Note: the PDK is modified. The flow below ran on ASAP7 with modified .lib files, in which the cells' delays, pin capacitances and power were randomly rescaled. The results are therefore not those of the original ASAP7. The other PDK files (.lef, .gds, wire RC) are unchanged.

==> config.mk <==
export PLATFORM = asap7
export DESIGN_NAME = trace_fifo
export DESIGN_NICKNAME = d
export VERILOG_FILES = /design/src/rtl/commit_checker_pkg.sv /design/src/rtl/commit_checker_trace_fifo.sv
export SDC_FILE = /design/constraint.sdc
export NUM_CORES = 1
export LEC_CHECK = 0
export BC_NLDM_LIB_FILES = /design/modified/asap7sc7p5t_AO_RVT_FF_nldm_211120.lib /design/modified/asap7sc7p5t_INVBUF_RVT_FF_nldm_220122.lib /design/modified/asap7sc7p5t_OA_RVT_FF_nldm_211120.lib /design/modified/asap7sc7p5t_SIMPLE_RVT_FF_nldm_211120.lib /design/modified/asap7sc7p5t_SEQ_RVT_FF_nldm_220123.lib
export BUFFER_PORTS_ARGS = -buffer_cell BUFx2_ASAP7_75t_R
export CORE_ASPECT_RATIO = 1.5
export CORE_MARGIN = 1
export CORE_UTILIZATION = 54
export CORNER = BC
export DETAILED_ROUTE_END_ITERATION = 10
export GPL_TIMING_DRIVEN = 0
export PLACE_DENSITY = 0.79
export RECOVER_POWER = 50
export SETUP_SLACK_MARGIN = 20.0
export SLEW_MARGIN = 20
export SYNTH_ARGS = -nofsm -noshare
export SYNTH_HDL_FRONTEND = slang
export SYNTH_SLANG_ARGS = --single-unit
export TNS_END_PERCENT = 50
==> constraint.sdc <==
# times in ps, capacitances in fF
create_clock -name clk -period 170 [get_ports clk]
set_input_delay 17 -clock clk [delete_from_list [all_inputs] [get_ports clk]]
set_output_delay 17 -clock clk [all_outputs]
set_load 0.5 [all_outputs]
==> src/rtl/commit_checker_pkg.sv <==
// Shared definitions for the commit-trace checker: record layout, error bits, FSM encoding.
package proc_trace_pkg;

    localparam int REC_W = 16 * 4 + 3 + 4;

    localparam int ERR_PC    = 0;
    localparam int ERR_FLAGS = 1;
    localparam int ERR_REG   = 2;
    localparam int ERR_MEM   = 3;
    localparam int ERR_UNDER = 4;

    typedef struct packed {
        logic [15:0] pc;
        logic [15:0] wdata;
        logic [15:0] addr;
        logic [15:0] mdata;
        logic [2:0]  wreg;
        logic        regwrite;
        logic        memread;
        logic        memwrite;
        logic        halt;
    } commit_rec_t;

    typedef enum logic [1:0] {
        RUN  = 2'd0,
        DONE = 2'd1,
        FAIL = 2'd2
    } state_t;

    // Data fields only count when the expected record says the instruction uses them.
    function automatic logic [4:0] rec_diff(input commit_rec_t e, input commit_rec_t r);
        logic [4:0] d;
        d            = '0;
        d[ERR_PC]    = (e.pc != r.pc);
        d[ERR_FLAGS] = ({e.regwrite, e.memread, e.memwrite, e.halt} !=
                        {r.regwrite, r.memread, r.memwrite, r.halt});
        d[ERR_REG]   = e.regwrite && ((e.wreg != r.wreg) || (e.wdata != r.wdata));
        d[ERR_MEM]   = ((e.memread || e.memwrite) && (e.addr != r.addr)) ||
                       (e.memwrite && (e.mdata != r.mdata));
        return d;
    endfunction

endpackage

==> src/rtl/commit_checker_trace_fifo.sv <==
// Circular FIFO of expected commit records; head is presented combinationally.
module trace_fifo
    import proc_trace_pkg::*;
#(
    parameter int DEPTH = 4
) (
    input  logic                     clk,
    input  logic                     rst,
    input  logic                     push,
    input  logic                     pop,
    input  commit_rec_t              din,
    output commit_rec_t              dout,
    output logic                     full,
    output logic                     empty,
    output logic [$clog2(DEPTH):0]   occupancy
);

    localparam int PW = $clog2(DEPTH);
    localparam logic [PW:0] FULL_CNT = (PW + 1)'(DEPTH);

    logic [PW-1:0] wr_ptr_q, wr_ptr_d;
    logic [PW-1:0] rd_ptr_q, rd_ptr_d;
    logic [PW:0]   count_q, count_d;
    commit_rec_t   mem_q [DEPTH];
    logic          do_push;
    logic          do_pop;

    assign full      = (count_q == FULL_CNT);
    assign empty     = (count_q == '0);
    assign occupancy = count_q;
    assign dout      = mem_q[rd_ptr_q];
    assign do_push   = push && !full;
    assign do_pop    = pop && !empty;

    always_comb begin
        wr_ptr_d = wr_ptr_q;
        rd_ptr_d = rd_ptr_q;
        count_d  = count_q;
        if (do_push) wr_ptr_d = wr_ptr_q + 1'b1;
        if (do_pop)  rd_ptr_d = rd_ptr_q + 1'b1;
        case ({do_push, do_pop})
            2'b10:   count_d = count_q + 1'b1;
            2'b01:   count_d = count_q - 1'b1;
            default: count_d = count_q;
        endcase
    end

    always_ff @(posedge clk) begin
        if (!rst) begin
            wr_ptr_q <= '0;
            rd_ptr_q <= '0;
            count_q  <= '0;
        end else begin
            wr_ptr_q <= wr_ptr_d;
            rd_ptr_q <= rd_ptr_d;
            count_q  <= count_d;
        end
    end

    always_ff @(posedge clk) begin
        if (rst && do_push) mem_q[wr_ptr_q] <= din;
    end

endmodule

==> asap7_excerpts/config.mk <==
# Excerpt of asap7/config.mk
# A value set with ?= is a default, which the design's own settings replace.
export DONT_USE_CELLS          = *x1p*_ASAP7* *xp*_ASAP7*
export DONT_USE_CELLS          += SDF* ICG*
export IO_PLACER_H             ?= M4
export IO_PLACER_V             ?= M5
export PLACE_DENSITY ?= 0.60
export MIN_ROUTING_LAYER       ?= M2
export MIN_CLK_ROUTING_LAYER   ?= M4
export MAX_ROUTING_LAYER       ?= M7
==> asap7_excerpts/tech.lef <==
# Excerpt of asap7/lef/asap7_tech_1x_201209.lef
LAYER M2
  TYPE ROUTING ;
  DIRECTION HORIZONTAL ;
  WIDTH 0.018 ;
  PITCH 0.045 0.036 ;
END M2
LAYER M3
  TYPE ROUTING ;
  DIRECTION VERTICAL ;
  PITCH 0.036 ;
  WIDTH 0.018 ;
END M3
LAYER M4
  TYPE ROUTING ;
  DIRECTION HORIZONTAL ;
  PITCH 0.048 ;
  WIDTH 0.024 ;
END M4
LAYER M5
  TYPE ROUTING ;
  DIRECTION VERTICAL ;
  PITCH 0.048 ;
  WIDTH 0.024 ;
END M5
LAYER M6
  TYPE ROUTING ;
  DIRECTION HORIZONTAL ;
  PITCH 0.064 ;
  WIDTH 0.032 ;
END M6
LAYER M7
  TYPE ROUTING ;
  DIRECTION VERTICAL ;
  PITCH 0.064 ;
  WIDTH 0.032 ;
  TYPE ROUTING ;
  DIRECTION VERTICAL ;
END M7
# Excerpt of asap7/lef/asap7sc7p5t_28_R_1x_220121a.lef
SITE asap7sc7p5t
  CLASS CORE ;
  SIZE 0.054 BY 0.270 ;
END asap7sc7p5t
==> asap7_excerpts/setRC.tcl <==
# Excerpt of asap7/setRC.tcl
# Resistance in kohm and capacitance in fF, per um of wire. Final timing uses extracted values instead.
set_layer_rc -layer M2 -resistance 4.62311E-02 -capacitance 1.84542E-01
set_layer_rc -layer M3 -resistance 3.63251E-02 -capacitance 1.53955E-01
set_layer_rc -layer M4 -resistance 2.03083E-02 -capacitance 1.89434E-01
set_layer_rc -layer M5 -resistance 1.93005E-02 -capacitance 1.71593E-01
set_layer_rc -layer M6 -resistance 1.18619E-02 -capacitance 1.76146E-01
set_layer_rc -layer M7 -resistance 1.25311E-02 -capacitance 1.47030E-01
set_wire_rc -signal -resistance 3.23151E-02 -capacitance 1.73323E-01
set_wire_rc -clock -resistance 5.13971E-02 -capacitance 1.44549E-01
==> asap7_excerpts/modified/cells.lib <==
/* modified .lib (not the original values) */
/* An excerpt, not the whole library; the values are the modified ones that the flow read. It holds,
   for a selection of cell families, the type with the most total area after synthesis of the first
   run. It also covers part of the worst setup path after synthesis of the first run. Delay tables
   are given for some arcs of that path, cut to the rows and columns near its slews and loads. Of an
   arc's conditions, only those that set its delay on the path are kept. Further tables are
   examples, with their first few index points only. All files have the units and conditions of the
   first. Everything else is left out. */
/* /design/modified/asap7sc7p5t_AO_RVT_FF_nldm_211120.lib (modified) */
library (asap7sc7p5t_AO_RVT_FF_nldm_211120) {
  delay_model : table_lookup;
  capacitive_load_unit (1,ff);
  leakage_power_unit : "1pW";
  time_unit : "1ps";
  voltage_unit : "1V";
  input_threshold_pct_fall : 50;
  input_threshold_pct_rise : 50;
  nom_voltage : 0.77;
  output_threshold_pct_fall : 50;
  output_threshold_pct_rise : 50;
  slew_lower_threshold_pct_fall : 10;
  slew_lower_threshold_pct_rise : 10;
  slew_upper_threshold_pct_fall : 90;
  slew_upper_threshold_pct_rise : 90;
  lu_table_template (delay_template_7x7_x1) {
    variable_1 : input_net_transition;
    variable_2 : total_output_net_capacitance;
  }
  power_lut_template (power_template_7x7_x1) {
    variable_1 : input_transition_time;
    variable_2 : total_output_net_capacitance;
  }
  cell (AO21x1_ASAP7_75t_R) {
    area : 0.08748;
    leakage_power () {
      value : 45.1083;
    }
    pin (Y) {
      direction : output;
      function : "(A1 * A2) + (B)";
      internal_power () {
        related_pin : "B";
        when : "(!A1 * !A2)";
        rise_power (power_template_7x7_x1) {
          index_1 ("5, 10, 20");
          index_2 ("0.72, 1.44, 2.88");
          values ( \
            "0.127054, 0.133031, 0.138215", \
            "0.120954, 0.125872, 0.131237", \
            "0.117382, 0.12184, 0.127506" \
          );
        }
      }
    }
    pin (A1) {
      direction : input;
      capacitance : 0.483606;
    }
    pin (A2) {
      direction : input;
      capacitance : 0.494655;
    }
    pin (B) {
      direction : input;
      capacitance : 0.494881;
    }
  }
  cell (AO21x2_ASAP7_75t_R) {
    area : 0.10206;
    pin (Y) {
      direction : output;
      function : "(A1 * A2) + (B)";
      timing () {
        related_pin : "B";
        timing_sense : positive_unate;
        timing_type : combinational;
        when : "(!A1 * A2)";
        cell_rise (delay_template_7x7_x1) {
          index_1 ("10, 20, 40");
          index_2 ("1.44, 2.88");
          values ( \
            "10.8508, 12.6825", \
            "12.9409, 14.7949", \
            "15.7912, 17.6834" \
          );
        }
      }
    }
    pin (A1) {
      direction : input;
      capacitance : 0.483315;
    }
    pin (A2) {
      direction : input;
      capacitance : 0.495735;
    }
    pin (B) {
      direction : input;
      capacitance : 0.495933;
    }
  }
}
/* /design/modified/asap7sc7p5t_INVBUF_RVT_FF_nldm_220122.lib (modified) */
library (asap7sc7p5t_INVBUF_RVT_FF_nldm_211120) {
  lu_table_template (delay_template_7x7_x1) {
    variable_1 : input_net_transition;
    variable_2 : total_output_net_capacitance;
  }
  cell (BUFx2_ASAP7_75t_R) {
    area : 0.0729;
    leakage_power () {
      value : 71.3225;
    }
    pin (Y) {
      direction : output;
      function : "A";
    }
    pin (A) {
      direction : input;
      capacitance : 0.54819;
    }
  }
  cell (BUFx6f_ASAP7_75t_R) {
    area : 0.1458;
    pin (Y) {
      direction : output;
      function : "A";
      timing () {
        related_pin : "A";
        timing_sense : positive_unate;
        timing_type : combinational;
        cell_fall (delay_template_7x7_x1) {
          index_1 ("5, 10, 20");
          index_2 ("5.76, 11.52");
          values ( \
            "15.0211, 18.1181", \
            "16.932, 20.0518", \
            "20.4357, 23.4983" \
          );
        }
      }
    }
    pin (A) {
      direction : input;
      capacitance : 1.2665;
    }
  }
  cell (INVx1_ASAP7_75t_R) {
    area : 0.04374;
    leakage_power () {
      value : 27.3976;
    }
    pin (Y) {
      direction : output;
      function : "!A";
      timing () {
        related_pin : "A";
        timing_sense : negative_unate;
        timing_type : combinational;
        cell_rise (delay_template_7x7_x1) {
          index_1 ("5, 10, 20");
          index_2 ("0.72, 1.44, 2.88");
          values ( \
            "4.73622, 6.5371, 10.0635", \
            "6.08402, 8.07062, 11.5811", \
            "7.99143, 10.6302, 14.7884" \
          );
        }
      }
    }
    pin (A) {
      direction : input;
      capacitance : 0.635856;
    }
  }
}
/* /design/modified/asap7sc7p5t_OA_RVT_FF_nldm_211120.lib (modified) */
library (asap7sc7p5t_OA_RVT_FF_nldm_211120) {
  lu_table_template (delay_template_7x7_x1) {
    variable_1 : input_net_transition;
    variable_2 : total_output_net_capacitance;
  }
  cell (OA211x2_ASAP7_75t_R) {
    area : 0.11664;
    leakage_power () {
      value : 69.2181;
    }
    pin (Y) {
      direction : output;
      function : "(A1 * B * C) + (A2 * B * C)";
      timing () {
        related_pin : "A2";
        timing_sense : positive_unate;
        timing_type : combinational;
        cell_fall (delay_template_7x7_x1) {
          index_1 ("10, 20");
          index_2 ("1.44, 2.88");
          values ( \
            "20.2595, 22.6555", \
            "22.8904, 25.2867" \
          );
        }
      }
    }
    pin (A1) {
      direction : input;
      capacitance : 0.514108;
    }
    pin (A2) {
      direction : input;
      capacitance : 0.541898;
    }
    pin (B) {
      direction : input;
      capacitance : 0.415166;
    }
    pin (C) {
      direction : input;
      capacitance : 0.424898;
    }
  }
}
/* /design/modified/asap7sc7p5t_SIMPLE_RVT_FF_nldm_211120.lib (modified) */
library (asap7sc7p5t_SIMPLE_RVT_FF_nldm_250407) {
  lu_table_template (delay_template_7x7) {
    variable_1 : input_net_transition;
    variable_2 : total_output_net_capacitance;
  }
  power_lut_template (power_template_7x7) {
    variable_1 : input_transition_time;
    variable_2 : total_output_net_capacitance;
  }
  cell (AND3x1_ASAP7_75t_R) {
    area : 0.08748;
    cell_leakage_power : 35.4653;
    leakage_power () {
      value : 35.4653;
    }
    pin (Y) {
      direction : output;
      function : "(A * B * C)";
      timing () {
        related_pin : "A";
        timing_sense : positive_unate;
        timing_type : combinational;
        cell_rise (delay_template_7x7) {
          index_1 ("5, 10, 20");
          index_2 ("0.72, 1.44");
          values ( \
            "10.1017, 11.7435", \
            "10.907, 12.5396", \
            "12.5034, 14.1446" \
          );
        }
      }
    }
    pin (A) {
      direction : input;
      capacitance : 0.614123;
    }
    pin (B) {
      direction : input;
      capacitance : 0.5757;
    }
    pin (C) {
      direction : input;
      capacitance : 0.606692;
    }
  }
  cell (NAND2x1_ASAP7_75t_R) {
    area : 0.08748;
    cell_leakage_power : 62.7996;
    leakage_power () {
      value : 62.7996;
    }
    pin (Y) {
      direction : output;
      function : "(!A) + (!B)";
      timing () {
        related_pin : "B";
        timing_sense : negative_unate;
        timing_type : combinational;
        cell_fall (delay_template_7x7) {
          index_1 ("10, 20, 40");
          index_2 ("2.88, 5.76");
          values ( \
            "8.63179, 13.1936", \
            "10.7826, 15.5807", \
            "13.5646, 19.7875" \
          );
        }
      }
    }
    pin (A) {
      direction : input;
      capacitance : 1.07898;
    }
    pin (B) {
      direction : input;
      capacitance : 1.08055;
    }
  }
  cell (NOR2x1_ASAP7_75t_R) {
    area : 0.08748;
    cell_leakage_power : 30.2761;
    leakage_power () {
      value : 30.2761;
    }
    pin (Y) {
      direction : output;
      function : "(!A * !B)";
      timing () {
        related_pin : "A";
        timing_sense : negative_unate;
        timing_type : combinational;
        cell_rise (delay_template_7x7) {
          index_1 ("5, 10, 20");
          index_2 ("0.72, 1.44");
          values ( \
            "7.34494, 9.38989", \
            "8.66425, 10.7745", \
            "10.3639, 12.8799" \
          );
        }
      }
      internal_power () {
        related_pin : "B";
        rise_power (power_template_7x7) {
          index_1 ("5, 10");
          index_2 ("0.72, 1.44, 2.88");
          values ( \
            "0.448738, 0.459109, 0.467449", \
            "0.437208, 0.445808, 0.457142" \
          );
        }
      }
    }
    pin (A) {
      direction : input;
      capacitance : 0.729925;
    }
    pin (B) {
      direction : input;
      capacitance : 0.739807;
    }
  }
  cell (OR3x1_ASAP7_75t_R) {
    area : 0.08748;
    cell_leakage_power : 67.7102;
    leakage_power () {
      value : 67.7102;
    }
    pin (Y) {
      direction : output;
      function : "(A) + (B) + (C)";
      timing () {
        related_pin : "A";
        timing_sense : positive_unate;
        timing_type : combinational;
        cell_rise (delay_template_7x7) {
          index_1 ("5, 10");
          index_2 ("0.72, 1.44");
          values ( \
            "11.6831, 14.1173", \
            "13.3289, 15.7662" \
          );
        }
      }
    }
    pin (A) {
      direction : input;
      capacitance : 0.62101;
    }
    pin (B) {
      direction : input;
      capacitance : 0.582528;
    }
    pin (C) {
      direction : input;
      capacitance : 0.613955;
    }
  }
  cell (XOR2x2_ASAP7_75t_R) {
    area : 0.16038;
    cell_leakage_power : 135.639;
    leakage_power () {
      value : 135.639;
    }
    pin (Y) {
      direction : output;
      function : "(A * !B) + (!A * B)";
      timing () {
        related_pin : "A";
        timing_sense : non_unate;
        timing_type : combinational;
        cell_rise (delay_template_7x7) {
          index_1 ("5, 10");
          index_2 ("1.44, 2.88, 5.76");
          values ( \
            "27.461, 30.5343, 35.7661", \
            "29.2053, 32.2836, 37.5143" \
          );
        }
      }
    }
    pin (A) {
      direction : input;
      capacitance : 0.707036;
    }
    pin (B) {
      direction : input;
      capacitance : 0.768035;
    }
  }
}
/* /design/modified/asap7sc7p5t_SEQ_RVT_FF_nldm_220123.lib (modified) */
library (asap7sc7p5t_SEQ_RVT_FF_nldm_220123) {
  lu_table_template (delay_template_7x7) {
    variable_1 : input_net_transition;
    variable_2 : total_output_net_capacitance;
  }
  power_lut_template (passive_power_template_7x1) {
    variable_1 : input_transition_time;
  }
  cell (DFFHQNx1_ASAP7_75t_R) {
    area : 0.2916;
    leakage_power () {
      value : 72.335;
    }
    pin (QN) {
      direction : output;
      function : "IQN";
      timing () {
        related_pin : "CLK";
        timing_sense : non_unate;
        timing_type : rising_edge;
        cell_rise (delay_template_7x7) {
          index_1 ("5, 10");
          index_2 ("2.88, 5.76");
          values ( \
            "50.6142, 61.4629", \
            "52.4459, 63.3191" \
          );
        }
      }
    }
    pin (CLK) {
      direction : input;
      capacitance : 0.349747;
      internal_power () {
        when : "(!D * !QN)";
        fall_power (passive_power_template_7x1) {
          index_1 ("5, 10, 20");
          values ( \
            "0.46716, 0.463389, 0.460033" \
          );
        }
      }
    }
    pin (D) {
      direction : input;
      capacitance : 0.416305;
    }
    ff (IQN,IQNN) {
      clocked_on : "CLK";
      next_state : "!D";
    }
  }
}
Results with the modified .lib:
### Use of the excerpt's cells after synthesis of the first run

Instances and area
* DFFHQNx1: number 293, area of all instances 85.439 µm²
* AO21x1: number 393, area of all instances 34.380 µm²
* NOR2x1: number 213, area of all instances 18.633 µm²
* OA211x2: number 74, area of all instances 8.631 µm²
* BUFx2: number 94, area of all instances 6.853 µm²
* AND3x1: number 78, area of all instances 6.823 µm²
* INVx1: number 151, area of all instances 6.605 µm²
* NAND2x1: number 74, area of all instances 6.474 µm²
* AO21x2: number 34, area of all instances 3.470 µm²
* BUFx6f: number 13, area of all instances 1.895 µm²
* OR3x1: number 5, area of all instances 0.437 µm²
* XOR2x2: number 2, area of all instances 0.321 µm²
* types not in the excerpt (10): number 107, area of all instances 12.072 µm²
* total: number 1531, area of all instances 192.033 µm²

### Worst setup path after synthesis of the first run, arc by arc

Ideal clock, no wire load.

* path type: reg2reg
* clock arrival at the launching flip-flop: 0.0 ps

Arcs
* DFFHQNx1: arc CLK to QN, transitions rise to rise, slew at the input 0.0 ps, output load 4.08 fF, cell delay 53.3 ps
* NAND2x1: arc B to Y, transitions rise to fall, slew at the input 38.8 ps, output load 2.98 fF, cell delay 13.6 ps
* OA211x2: arc A2 to Y, transitions fall to fall, slew at the input 18.1 ps, output load 1.26 fF, cell delay 22.1 ps
* BUFx6f: arc A to Y, transitions fall to fall, slew at the input 9.3 ps, output load 8.52 fF, cell delay 18.2 ps
* BUFx12f: arc A to Y, transitions fall to fall, slew at the input 12.0 ps, output load 12.50 fF, cell delay 18.6 ps
* BUFx6f: arc A to Y, transitions fall to fall, slew at the input 11.2 ps, output load 8.50 fF, cell delay 18.8 ps
* AOI21x1: arc A2 to Y, transitions fall to rise, slew at the input 12.1 ps, output load 0.49 fF, cell delay 6.9 ps
* AO21x2: arc B to Y, transitions rise to rise, slew at the input 10.5 ps, output load 0.42 fF, cell delay 9.7 ps

* data arrival time: 161.1 ps
* required time: 152.3 ps
* setup slack: -8.8 ps

Results with the modified .lib:
==> impl_metrics.csv, run 1 <==
group,metric,value,unit
sta,holdWs,3.189,ps
global_route,grt_first_pass_wirelength,7448,um
sta,timing.final.ws_setup,-89.75,ps
floorplanning,die_x,17.40,um
detailed_routing,routedLengthm2,1613,um
setup_path,crit_path_start_kind,"register",
finish,layout-area-overhead-vs-synth,34.33,%
power_and_ir_drop,power_switching,0.001997,W
logic_synthesis,synth-seq-cells,293,
logic_synthesis,net_count_after_synthesis,1606,
logic_synthesis,synth.lib_cells_used.distinct,22,
clock_network,cts.clk_slew.worst_paths,17,ps
power_and_ir_drop,netSwitchingFraction,0.3035,
sta,hold_viol,0,
clock_network,clock_path_buffers,3,
sta,rsz0062_at_grt,"yes",
setup_path,crit_type,"register to output pin",
power_and_ir_drop,p_seq_frac,0.440,
placement,portBuffers,149,
logic_synthesis,yosys_warnings,1,
power_and_ir_drop,power.leakage,119.1,nW
power_and_ir_drop,worst_supply_voltage_drop_on_vdd,0.01168,V
sta,slew_headroom,0.8157,
sta,fmax,3.850,GHz
clock_network,tritoncts_buffer_count,14,
detailed_routing,drt-initial-drc-count,377,
logic_synthesis,synth-main-ff-cell,"DFFHQNx1",
sta,timing_worst_slew_pin_value,58.99,ps
finish,antenna_cells,0,
placement,gp_congestion,0.5762,
logic_synthesis,synthesis.area,192.0,um2
detailed_routing,dr_wl_m3,2673,um
sta,report.final.setup_viol,364,
detailed_routing,antenna_violating_nets_post_route,0,
global_route,grt_util_all_layers,0.1309,
detailed_routing,wirelength,4961,um
sta,clock-skew-final,5.493,ps
min_path,min_delay_worst_endpoint,"mem_q[1][30]$_DFFE_PP_",
detailed_routing,m4_length,554,um
min_path,hold_path.startpoint,"din[30]",
logic_synthesis,synthArstFlopShare,0,
global_route,largest_net_degree_at_the_start_of_global_routing,31,
floorplanning,boundaryPins,151,
power_and_ir_drop,share_clk_of_total_power,0.210,
logic_synthesis,synth_sequential_area_ratio,0.4449,
sta,timing.final.max_slew_violations,0,
power_and_ir_drop,comb_power_share,0.351,
floorplanning,placeableCoreArea,352.0,um2
placement,hpwl,3028,um
setup_path,critical_path.reg2reg.endpoint,"mem_q[1][67]$_DFFE_PP_",
setup_path,critical_path_required,153,ps
detailed_routing,routed_wire_length_per_instance,2.216,um
logic_synthesis,avgSynthCellArea,0.1254,um2
setup_path,r2r_slack,-33,ps
setup_path,path_max_fanout,10,
power_and_ir_drop,p_int,0.004583,W
min_path,worstHoldPathType,"input port to register",
clock_network,clk-insertion-delay-late,71,ps
finish,final_layout_size_suffix_gt1_frac,0.3934,
min_path,hold_depth,5,
finish,utilization,0.7329,
clock_network,clock_sink_count,293,
sta,final.min_clock_period,259.8,ps
floorplanning,start_util,0.5456,
floorplanning,fp.dieArea,436.6,um2
setup_path,worst-r2r-cell-count,8,
detailed_routing,vias,15849,
sta,setup_total_negative_slack,-11861,ps
detailed_routing,route.detailed.vias_per_inst,7.079,
placement,place_worst_setup_slack,-43.36,ps
global_route,number_of_global_route_vias_before_repair,14474,
clock_network,clockRootBuffer,"BUFx8",
setup_path,worstPathArrival,243,ps
power_and_ir_drop,power_density,25510,nW/um2
sta,final_worst_path_period_share,1.528,
floorplanning,rows,85,
clock_network,cts_tree,"done",
setup_path,timing.rr.start,"occupancy[0]$_SDFFE_PN0P_",
clock_network,ctsHtreeMaxLevel,1,
run_status,result_of_the_run,"finished with violations",
setup_path,crit_path_end_kind,"output pin",
job,max-cap-violations,0,
logic_synthesis,post_synth_inst_count,1531,
run_status,failing_checks,"setup timing",
global_route,grt_overflow,0,
floorplanning,die_h,25.10,um
detailed_routing,detail_route.drc_violations,0,
finish,design.final.nets,2138,
detailed_routing,drtPass1Iterations,4,
## registers in the layout (all words and copies together) (netlist names), named ones only
name,flops
mem_q,284
occupancy,3
rd_ptr_q,2
wr_ptr_q,2
## cells by family (layout without fill, tap and decap cells)
kind of cell,Yosys count,in the layout,synth area share
AOI/OAI and AO/OA,578,578,0.2887
and+or+nand+nor,378,380,0.1725
xor gates and xnor gates,3,3,0.002506
buffers and inverters,279,815,0.09134
DFF,293,293,0.4449
## cells in the mapped netlist, types with 5 or more instances
library cell / number / share of area
BUFx2: 94 / 0.036
DFFHQNx1: 293 / 0.44
BUFx3: 19 / 0.0087
AO21x1: 393 / 0.18
NOR2x1: 213 / 0.097
AND3x1: 78 / 0.036
AO21x2: 34 / 0.018
OA211x2: 74 / 0.045
BUFx6f: 13 / 0.0099
AND2x2: 5 / 0.0023
OR3x1: 5 / 0.0023
AOI21x1: 72 / 0.044
NAND2x1: 74 / 0.034
INVx1: 151 / 0.034
## cell usage in the layout, fill, tap and decap left out, types with 54 or more instances in the layout
cell      netlist  layout
AO21x1        393     393
BUFx12f         2      66
BUFx2          94     438
DFFHQNx1      293     291
AND3x1         78      78
INVx1         151     147
NOR2x1        213     194
BUFx6f         13      54
NAND2x1        74      73
AOI21x1        72      72
BUFx3          19      73
OA211x2        74      74
## area by class of cell
type / count / area, um2
fillers: 1608 / 94.01
multi-input cells: 961 / 90.60
flip-flops and latches: 293 / 85.47
repair buffers: 514 / 43.89
plain buffers: 128 / 20.95
inverters: 151 / 6.721
clock buffers: 21 / 5.263
well taps: 170 / 4.957
clock inverters: 1 / 0.1021
## layer usage
metal / up-vias / track usage / share of wire
M5: 2 / 0.02601 / 0.024
M3: 1083 / 0.2984 / 0.54
M7: - / 0 / 0
M6: 0 / 0 / 0
M2: 8527 / 0.2809 / 0.33
M4: 117 / 0.02241 / 0.11
M1: 6120 / - / -
## per-stage QoR
stage | cells | instance area [um2] | power, W
after floorplan | 1531 | 195.5 | 0.004516
after global placement | 1850 | 211.3 | 0.004905
after detailed placement | 1850 | 211.3 | 0.004942
after CTS | 2207 | 251.8 | 0.006506
after global routing | 2239 | 257.9 | 0.006788
final | 2239 | 257.9 | 0.006579
## how the worst max path moves through the flow
stage,depth (start not counted),end,from,slack [ps]
after global routing,7,dout[25],register,-95
after floorplan,7,mem_q[3][51]$_DFFE_PP_,occupancy[0]$_SDFFE_PN0P_,-9
after global placement,6,dout[0],register,-44
final,7,dout[25],register,-90
after CTS,7,dout[24],register,-85
after detailed placement,6,dout[70],register,-43
## critical path: stages (launching register included)
cell,delay (ps)
DFFHQNx1,48
BUFx6f,22
BUFx6f,22
BUFx12f,20
NAND2x1,5
OA211x2,22
AO21x1,13
BUFx2,14
## power groups by stage
stage | Clock, W | Sequential, W | Combinational [W]
finish | 0.00138 | 0.00289 | 0.00231
global route | 0.00143 | 0.00293 | 0.00242
CTS | 0.00137 | 0.00289 | 0.00224
detailed placement | 0 | 0.00294 | 0.00200
global placement | 0 | 0.00293 | 0.00198
floorplan | 0 | 0.00290 | 0.00161
## what timing repair did
item                                   4_1_cts  5_1_grt
setup buffers                               17       18
gates cloned                                28       10
setup endpoints to repair                  364      368
pin swaps                                   19       31
resized for setup                          263       83
endpoints found under the hold margin      293        7
hold buffers                               290        4
Note: power is estimated with default switching activity, not from simulation.
==> inputs of run 2 (changes only) <==
TNS_END_PERCENT = 100   (was 50)
Results with the modified .lib:
==> run 2 against run 1 <==
The run ends with hold timing, setup timing unresolved. Combinational power hardly changed. Worst hold slack got worse by 4.1 ps. Global-route usage up 0.18 points.
==> impl_metrics.csv, run 2 (synthesis gave the netlist of run 1 again) <==
group,metric,value,unit
setup_path,crit_path_start_kind,"register",
power_and_ir_drop,worst_supply_voltage_drop_on_vdd,0.01423,V
detailed_routing,routedLengthm2,1652,um
setup_path,critical_path.reg2reg.endpoint,"mem_q[1][22]$_DFFE_PP_",
detailed_routing,vias,15722,
sta,holdWs,-0.9155,ps
global_route,grt_overflow,0,
detailed_routing,route.detailed.vias_per_inst,7.009,
detailed_routing,detail_route.drc_violations,0,
placement,portBuffers,149,
sta,slew_headroom,0.8055,
power_and_ir_drop,share_clk_of_total_power,0.209,
sta,fmax,3.876,GHz
setup_path,crit_type,"register to output pin",
floorplanning,fp.dieArea,436.6,um2
finish,design.final.nets,2140,
run_status,result_of_the_run,"finished with violations",
floorplanning,boundaryPins,151,
floorplanning,start_util,0.5456,
setup_path,timing.critical_path.mode_cell,"BUFx12f",
floorplanning,die_h,25.10,um
global_route,grt_util_all_layers,0.1328,
power_and_ir_drop,p_int,0.004560,W
clock_network,clock_path_buffers,3,
finish,final_layout_size_suffix_gt1_frac,0.3941,
power_and_ir_drop,comb_power_share,0.350,
sta,hold_viol,2,
clock_network,clock_sink_count,293,
detailed_routing,m4_length,494,um
placement,hpwl,3042,um
sta,timing.final.max_slew_violations,0,
finish,largest-register,"mem_q",
finish,largest_reg_flops,284,
global_route,largest_net_degree_at_the_start_of_global_routing,31,
setup_path,cpPeakStageDelay,45,ps
min_path,hold_path.startpoint,"din[48]",
clock_network,clk-insertion-delay-late,71,ps
placement,gp_congestion,0.5801,
power_and_ir_drop,p_seq_frac,0.441,
floorplanning,die_x,17.40,um
min_path,hold_depth,5,
clock_network,cts.clk_slew.worst_paths,19,ps
setup_path,r2r_slack,-31,ps
global_route,number_of_global_route_vias_before_repair,14830,
finish,final_cell_mix,"BUFx2 (431), AO21x1 (393), DFFHQNx1 (292)",
min_path,min_delay_worst_endpoint,"mem_q[0][48]$_DFFE_PP_",
power_and_ir_drop,power_switching,0.001999,W
finish,final_cell_count_no_fill,2243,
finish,antenna_cells,0,
sta,clock-skew-final,5.699,ps
clock_network,tritoncts_buffer_count,14,
detailed_routing,dr_wl_m3,2688,um
sta,report.final.setup_viol,364,
run_status,failing_checks,"hold timing, setup timing",
sta,final_worst_path_period_share,1.518,
detailed_routing,routed_wire_length_per_instance,2.211,um
sta,final.min_clock_period,258.0,ps
sta,rsz0062_at_grt,"yes",
setup_path,timing.rr.start,"occupancy[2]$_SDFFE_PN0P_",
power_and_ir_drop,power.leakage,120.6,nW
setup_path,cpMaxStageDelayCell,"DFFHQNx1",
power_and_ir_drop,power_density,25340,nW/um2
placement,place_worst_setup_slack,-33.63,ps
clock_network,clockRootBuffer,"BUFx8",
finish,fillers,1665,
floorplanning,placeableCoreArea,352.0,um2
detailed_routing,drt-initial-drc-count,338,
finish,layout-area-overhead-vs-synth,34.78,%
setup_path,critical_path_required,153,ps
clock_network,ctsHtreeMaxLevel,1,
clock_network,cts_tree,"done",
setup_path,crit_path_end_kind,"output pin",
sta,timing_worst_slew_pin_value,62.24,ps
placement,dp_cell_count,1850,
detailed_routing,antenna_violating_nets_post_route,0,
setup_path,path_max_fanout,12,
setup_path,worst-r2r-cell-count,8,
min_path,worstHoldPathType,"input port to register",
detailed_routing,drtPass1Iterations,4,
finish,layout.cells.most_common,"BUFx2",
job,max-cap-violations,0,
setup_path,worstPathArrival,241,ps
power_and_ir_drop,netSwitchingFraction,0.3048,
detailed_routing,wirelength,4959,um
setup_path,crit_path_cell_trace,"BUFx6f -> BUFx12f -> BUFx12f -> OA211x2 -> AO21x1 -> BUFx3",
floorplanning,rows,85,
sta,timing.final.ws_setup,-88.00,ps
global_route,grt_first_pass_wirelength,7550,um
==> run 2: through the flow <==
step | utilization | TNS (ps) | cell area (um2) | power (W) | hold slack (ps)
after detailed placement | 0.6071 | -8486 | 213.7 | 0.004957 | 26.20
after floorplan | - | -903.5 | 197.9 | 0.004526 | 15.47
after global routing | 0.7354 | -13895 | 258.8 | 0.006775 | 0.5000
final | 0.7354 | -11508 | 258.8 | 0.006559 | -0.9155
after CTS | 0.7243 | -10409 | 254.9 | 0.006508 | 0.7855
after global placement | 0.6071 | -8420 | 213.7 | 0.004916 | 25.94
==> run 2: how the worst max path moves through the flow <==
stage / end / slack (ps) / cells after the start
6_report: dout[9] / -88 / 6
2_1_floorplan: mem_q[3][51]$_DFFE_PP_ / -9 / 7
3_5_place_dp: mem_q[0][36]$_DFFE_PP_ / -34 / 7
4_1_cts: dout[39] / -87 / 7
5_1_grt: dout[39] / -95 / 7
3_3_place_gp: mem_q[0][37]$_DFFE_PP_ / -32 / 7
==> run 2: what timing repair did <==
| action | in CTS | in global routing |
|---|---|---|
| endpoints found under the setup margin | 364 | 368 |
| pin swaps | 64 | 28 |
| gates cloned | 28 | 10 |
| hold endpoints to repair | 293 | 0 |
| resized for setup | 220 | 63 |
| hold buffers | 294 | 0 |
| setup buffers | 28 | 10 |
==> run 2: cell type report <==
class / instances / area, um2 / area share
repair buffers: 518 / 45.39 / 0.1754
flip-flops and latches: 293 / 85.45 / 0.3302
clock buffers: 21 / 5.147 / 0.01989
inverters: 151 / 6.692 / 0.02586
multi-input cells: 960 / 90.43 / 0.3494
well taps: 170 / 4.957 / 0.01915
plain buffers: 127 / 20.54 / 0.07937
clock inverters: 3 / 0.2187 / 0.0008450
==> run 2: layer usage <==
metal  up-vias  track usage  share of wire
M7           -            0              0
M6           0            0              0
M5           0      0.02701          0.025
M4         111      0.02196           0.10
M3        1027       0.3042           0.54
M2        8459       0.2831           0.33
M1        6125            -              -
==> run 2: worst max-delay path, delay by kind of cell, from the launching register on <==
| kind | cells | cell delay, ps |
|---|---|---|
| flip-flops | 1 | 45 |
| buffers and inverters | 4 | 80 |
| AO/OA/AOI/OAI | 2 | 35 |
==> run 2: power groups by stage <==
stage | Clock (W) | Combinational [W] | Sequential [W]
4_1_cts | 0.00137 | 0.00225 | 0.00289
5_1_grt | 0.00143 | 0.00242 | 0.00293
6_report | 0.00137 | 0.00230 | 0.00289
3_3_place_gp | 0 | 0.00199 | 0.00293
2_1_floorplan | 0 | 0.00162 | 0.00290
3_5_place_dp | 0 | 0.00201 | 0.00294
==> inputs of run 3 (changes only) <==
CORE_UTILIZATION = 49   (was 54)
PLACE_DENSITY = 0.73   (was 0.79)
Results with the modified .lib:
==> run 3 against run 2 <==
The flow finishes with violations (setup timing). Routed wire length increased by 2.3%. Core utilization shrank 5.8 points. Largest power group unchanged. Worst hold slack improved by 4.1 ps. Highest routed layer unchanged. Final cell count up 0.67%. Global-route usage fell by 1.2 points. Via count fell by 0.46%. Clock-buffer cell count unchanged. Critical path type unchanged.
==> impl_metrics.csv, run 3 (synthesis gave the netlist of run 1 again) <==
group,metric,value,unit
finish,layout.cells.most_common,"BUFx2",
detailed_routing,vias,15650,
power_and_ir_drop,worst_supply_voltage_drop_on_vdd,0.01261,V
sta,final.min_clock_period,259.2,ps
clock_network,cts.clk_slew.worst_paths,14,ps
detailed_routing,routedLengthm2,1797,um
floorplanning,placeableCoreArea,386.7,um2
global_route,largest_net_degree_at_the_start_of_global_routing,33,
detailed_routing,drtPass1Iterations,4,
floorplanning,die_x,18.16,um
sta,rsz0062_at_grt,"yes",
min_path,hold_path.startpoint,"din[47]",
detailed_routing,m4_length,442,um
floorplanning,rows,89,
detailed_routing,detail_route.drc_violations,0,
min_path,hold_depth,5,
floorplanning,die_h,26.25,um
finish,design.final.nets,2149,
placement,place_worst_setup_slack,-32.48,ps
sta,report.final.setup_viol,363,
clock_network,cts_tree,"done",
setup_path,crit_path_start_kind,"register",
sta,final_worst_path_period_share,1.525,
placement,hpwl,3077,um
floorplanning,boundaryPins,151,
placement,gp_congestion,0.5614,
job,max-cap-violations,0,
run_status,failing_checks,"setup timing",
setup_path,critical_path.reg2reg.endpoint,"mem_q[3][69]$_DFFE_PP_",
finish,largest-register,"mem_q",
setup_path,worstPathArrival,242,ps
setup_path,crit_path_end_kind,"output pin",
clock_network,ctsHtreeMaxLevel,1,
clock_network,tritoncts_buffer_count,14,
sta,setup_total_negative_slack,-11354,ps
setup_path,critical_path_required,153,ps
power_and_ir_drop,power_density,25230,nW/um2
sta,clock-skew-final,5.274,ps
placement,portBuffers,149,
finish,final_layout_size_suffix_gt1_frac,0.3962,
floorplanning,start_util,0.4966,
min_path,worstHoldPathType,"input port to register",
global_route,number_of_global_route_vias_before_repair,14346,
sta,hold_viol,0,
detailed_routing,drt-initial-drc-count,388,
global_route,grt_first_pass_wirelength,7460,um
finish,layout-area-overhead-vs-synth,36.32,%
clock_network,clk-insertion-delay-late,71,ps
finish,final_cell_mix,"BUFx2 (438), AO21x1 (393), DFFHQNx1 (293)",
sta,slew_headroom,0.7728,
sta,timing_worst_slew_pin_value,72.70,ps
run_status,result_of_the_run,"finished with violations",
clock_network,clock_sink_count,293,
global_route,grt_overflow,0,
sta,timing.final.max_slew_violations,0,
global_route,grt_util_all_layers,0.1213,
detailed_routing,dr_wl_m3,2739,um
sta,timing.final.ws_setup,-89.21,ps
sta,fmax,3.858,GHz
detailed_routing,antenna_violating_nets_post_route,0,
floorplanning,fp.dieArea,476.7,um2
finish,largest_reg_flops,284,
setup_path,r2r_slack,-27,ps
clock_network,clock_path_buffers,3,
detailed_routing,routed_wire_length_per_instance,2.247,um
clock_network,clockRootBuffer,"BUFx8",
setup_path,path_max_fanout,7,
finish,antenna_cells,0,
detailed_routing,wirelength,5074,um
detailed_routing,route.detailed.vias_per_inst,6.931,
setup_path,timing.rr.start,"occupancy[2]$_SDFFE_PN0P_",
min_path,min_delay_worst_endpoint,"mem_q[0][47]$_DFFE_PP_",
setup_path,crit_type,"register to output pin",
power_and_ir_drop,power.leakage,122.7,nW
setup_path,worst-r2r-cell-count,7,
[run 3: cell types whose count changed in the layout (fill, tap and decap cells not counted), moves of 6 or more]
| cell | previous run | this run |
|---|---|---|
| BUFx2 | 431 | 438 |
| BUFx3 | 72 | 59 |
| BUFx12f | 68 | 77 |
| BUFx4f | 16 | 22 |
[run 3: worst max path at each step]
stage                                    startpoint                     end  slack [ps]  cells past startpoint
final                                      register                 dout[9]         -89                      7
after floorplan           occupancy[0]$_SDFFE_PN0P_  mem_q[3][51]$_DFFE_PP_          -9                      7
after global routing                       register                dout[20]         -97                      7
after detailed placement                   register                dout[69]         -32                      6
after CTS                                  register                dout[39]         -87                      7
after global placement                     register                dout[70]         -34                      6
[run 3: critical path, cell delays in order (launching register included)]
cell      delay [ps]
DFFHQNx1          47
BUFx6f            21
BUFx12f           19
BUFx12f           19
NAND2x1            4
OA211x2           21
AO21x1            15
BUFx3             15
[run 3: routing by layer]
metal | global-route usage | share of wire
M6 | 0 | 0
M3 | 0.2777 | 0.54
M2 | 0.2663 | 0.35
M7 | 0 | 0
M5 | 0.01779 | 0.019
M4 | 0.01912 | 0.087
[run 3: per-stage QoR]
stage	hold WS (ps)	cells	cell area, um2	util	power [W]
after CTS	0.4697	2218	253.1	0.6546	0.006547
after global routing	0.9974	2258	261.8	0.6770	0.006831
after floorplan	15.47	1531	197.9	-	0.004526
after detailed placement	26.22	1858	213.9	0.5532	0.004956
after global placement	26.04	1858	213.9	0.5532	0.004924
final	3.141	2258	261.8	0.6770	0.006606
[run 3: area by class of cell]
| cell class | instances | area (um2) |
|---|---|---|
| Inverter | 151 | 6.707 |
| Multi-Input combinational cell | 962 | 90.80 |
| Fill cell | 1947 | 124.9 |
| Timing Repair Buffer | 524 | 47.20 |
| Clock inverter | 1 | 0.07290 |
| Tap cell | 178 | 5.190 |
| Sequential cell | 293 | 85.44 |
| Buffer | 128 | 20.89 |
| Clock buffer | 21 | 5.482 |
[run 3: timing repair]
item / CTS / global route
setup endpoints to repair: 364 / 367
setup buffers: 15 / 21
endpoints found under the hold margin: 293 / 0
gates resized for setup: 211 / 108
cloned: 29 / 19
hold buffers: 294 / 0
pin swaps: 34 / 47
[run 3: where the power goes]
part / leakage (nW) / switching, W / internal [W] / total [W]
Clock: 4.46 / 0.000698 / 0.000714 / 0.00141
Sequential: 21.9 / 0.000442 / 0.00245 / 0.00289
Combinational: 96.3 / 0.000859 / 0.00145 / 0.00231
Total: 123 / 0.00200 / 0.00461 / 0.00661
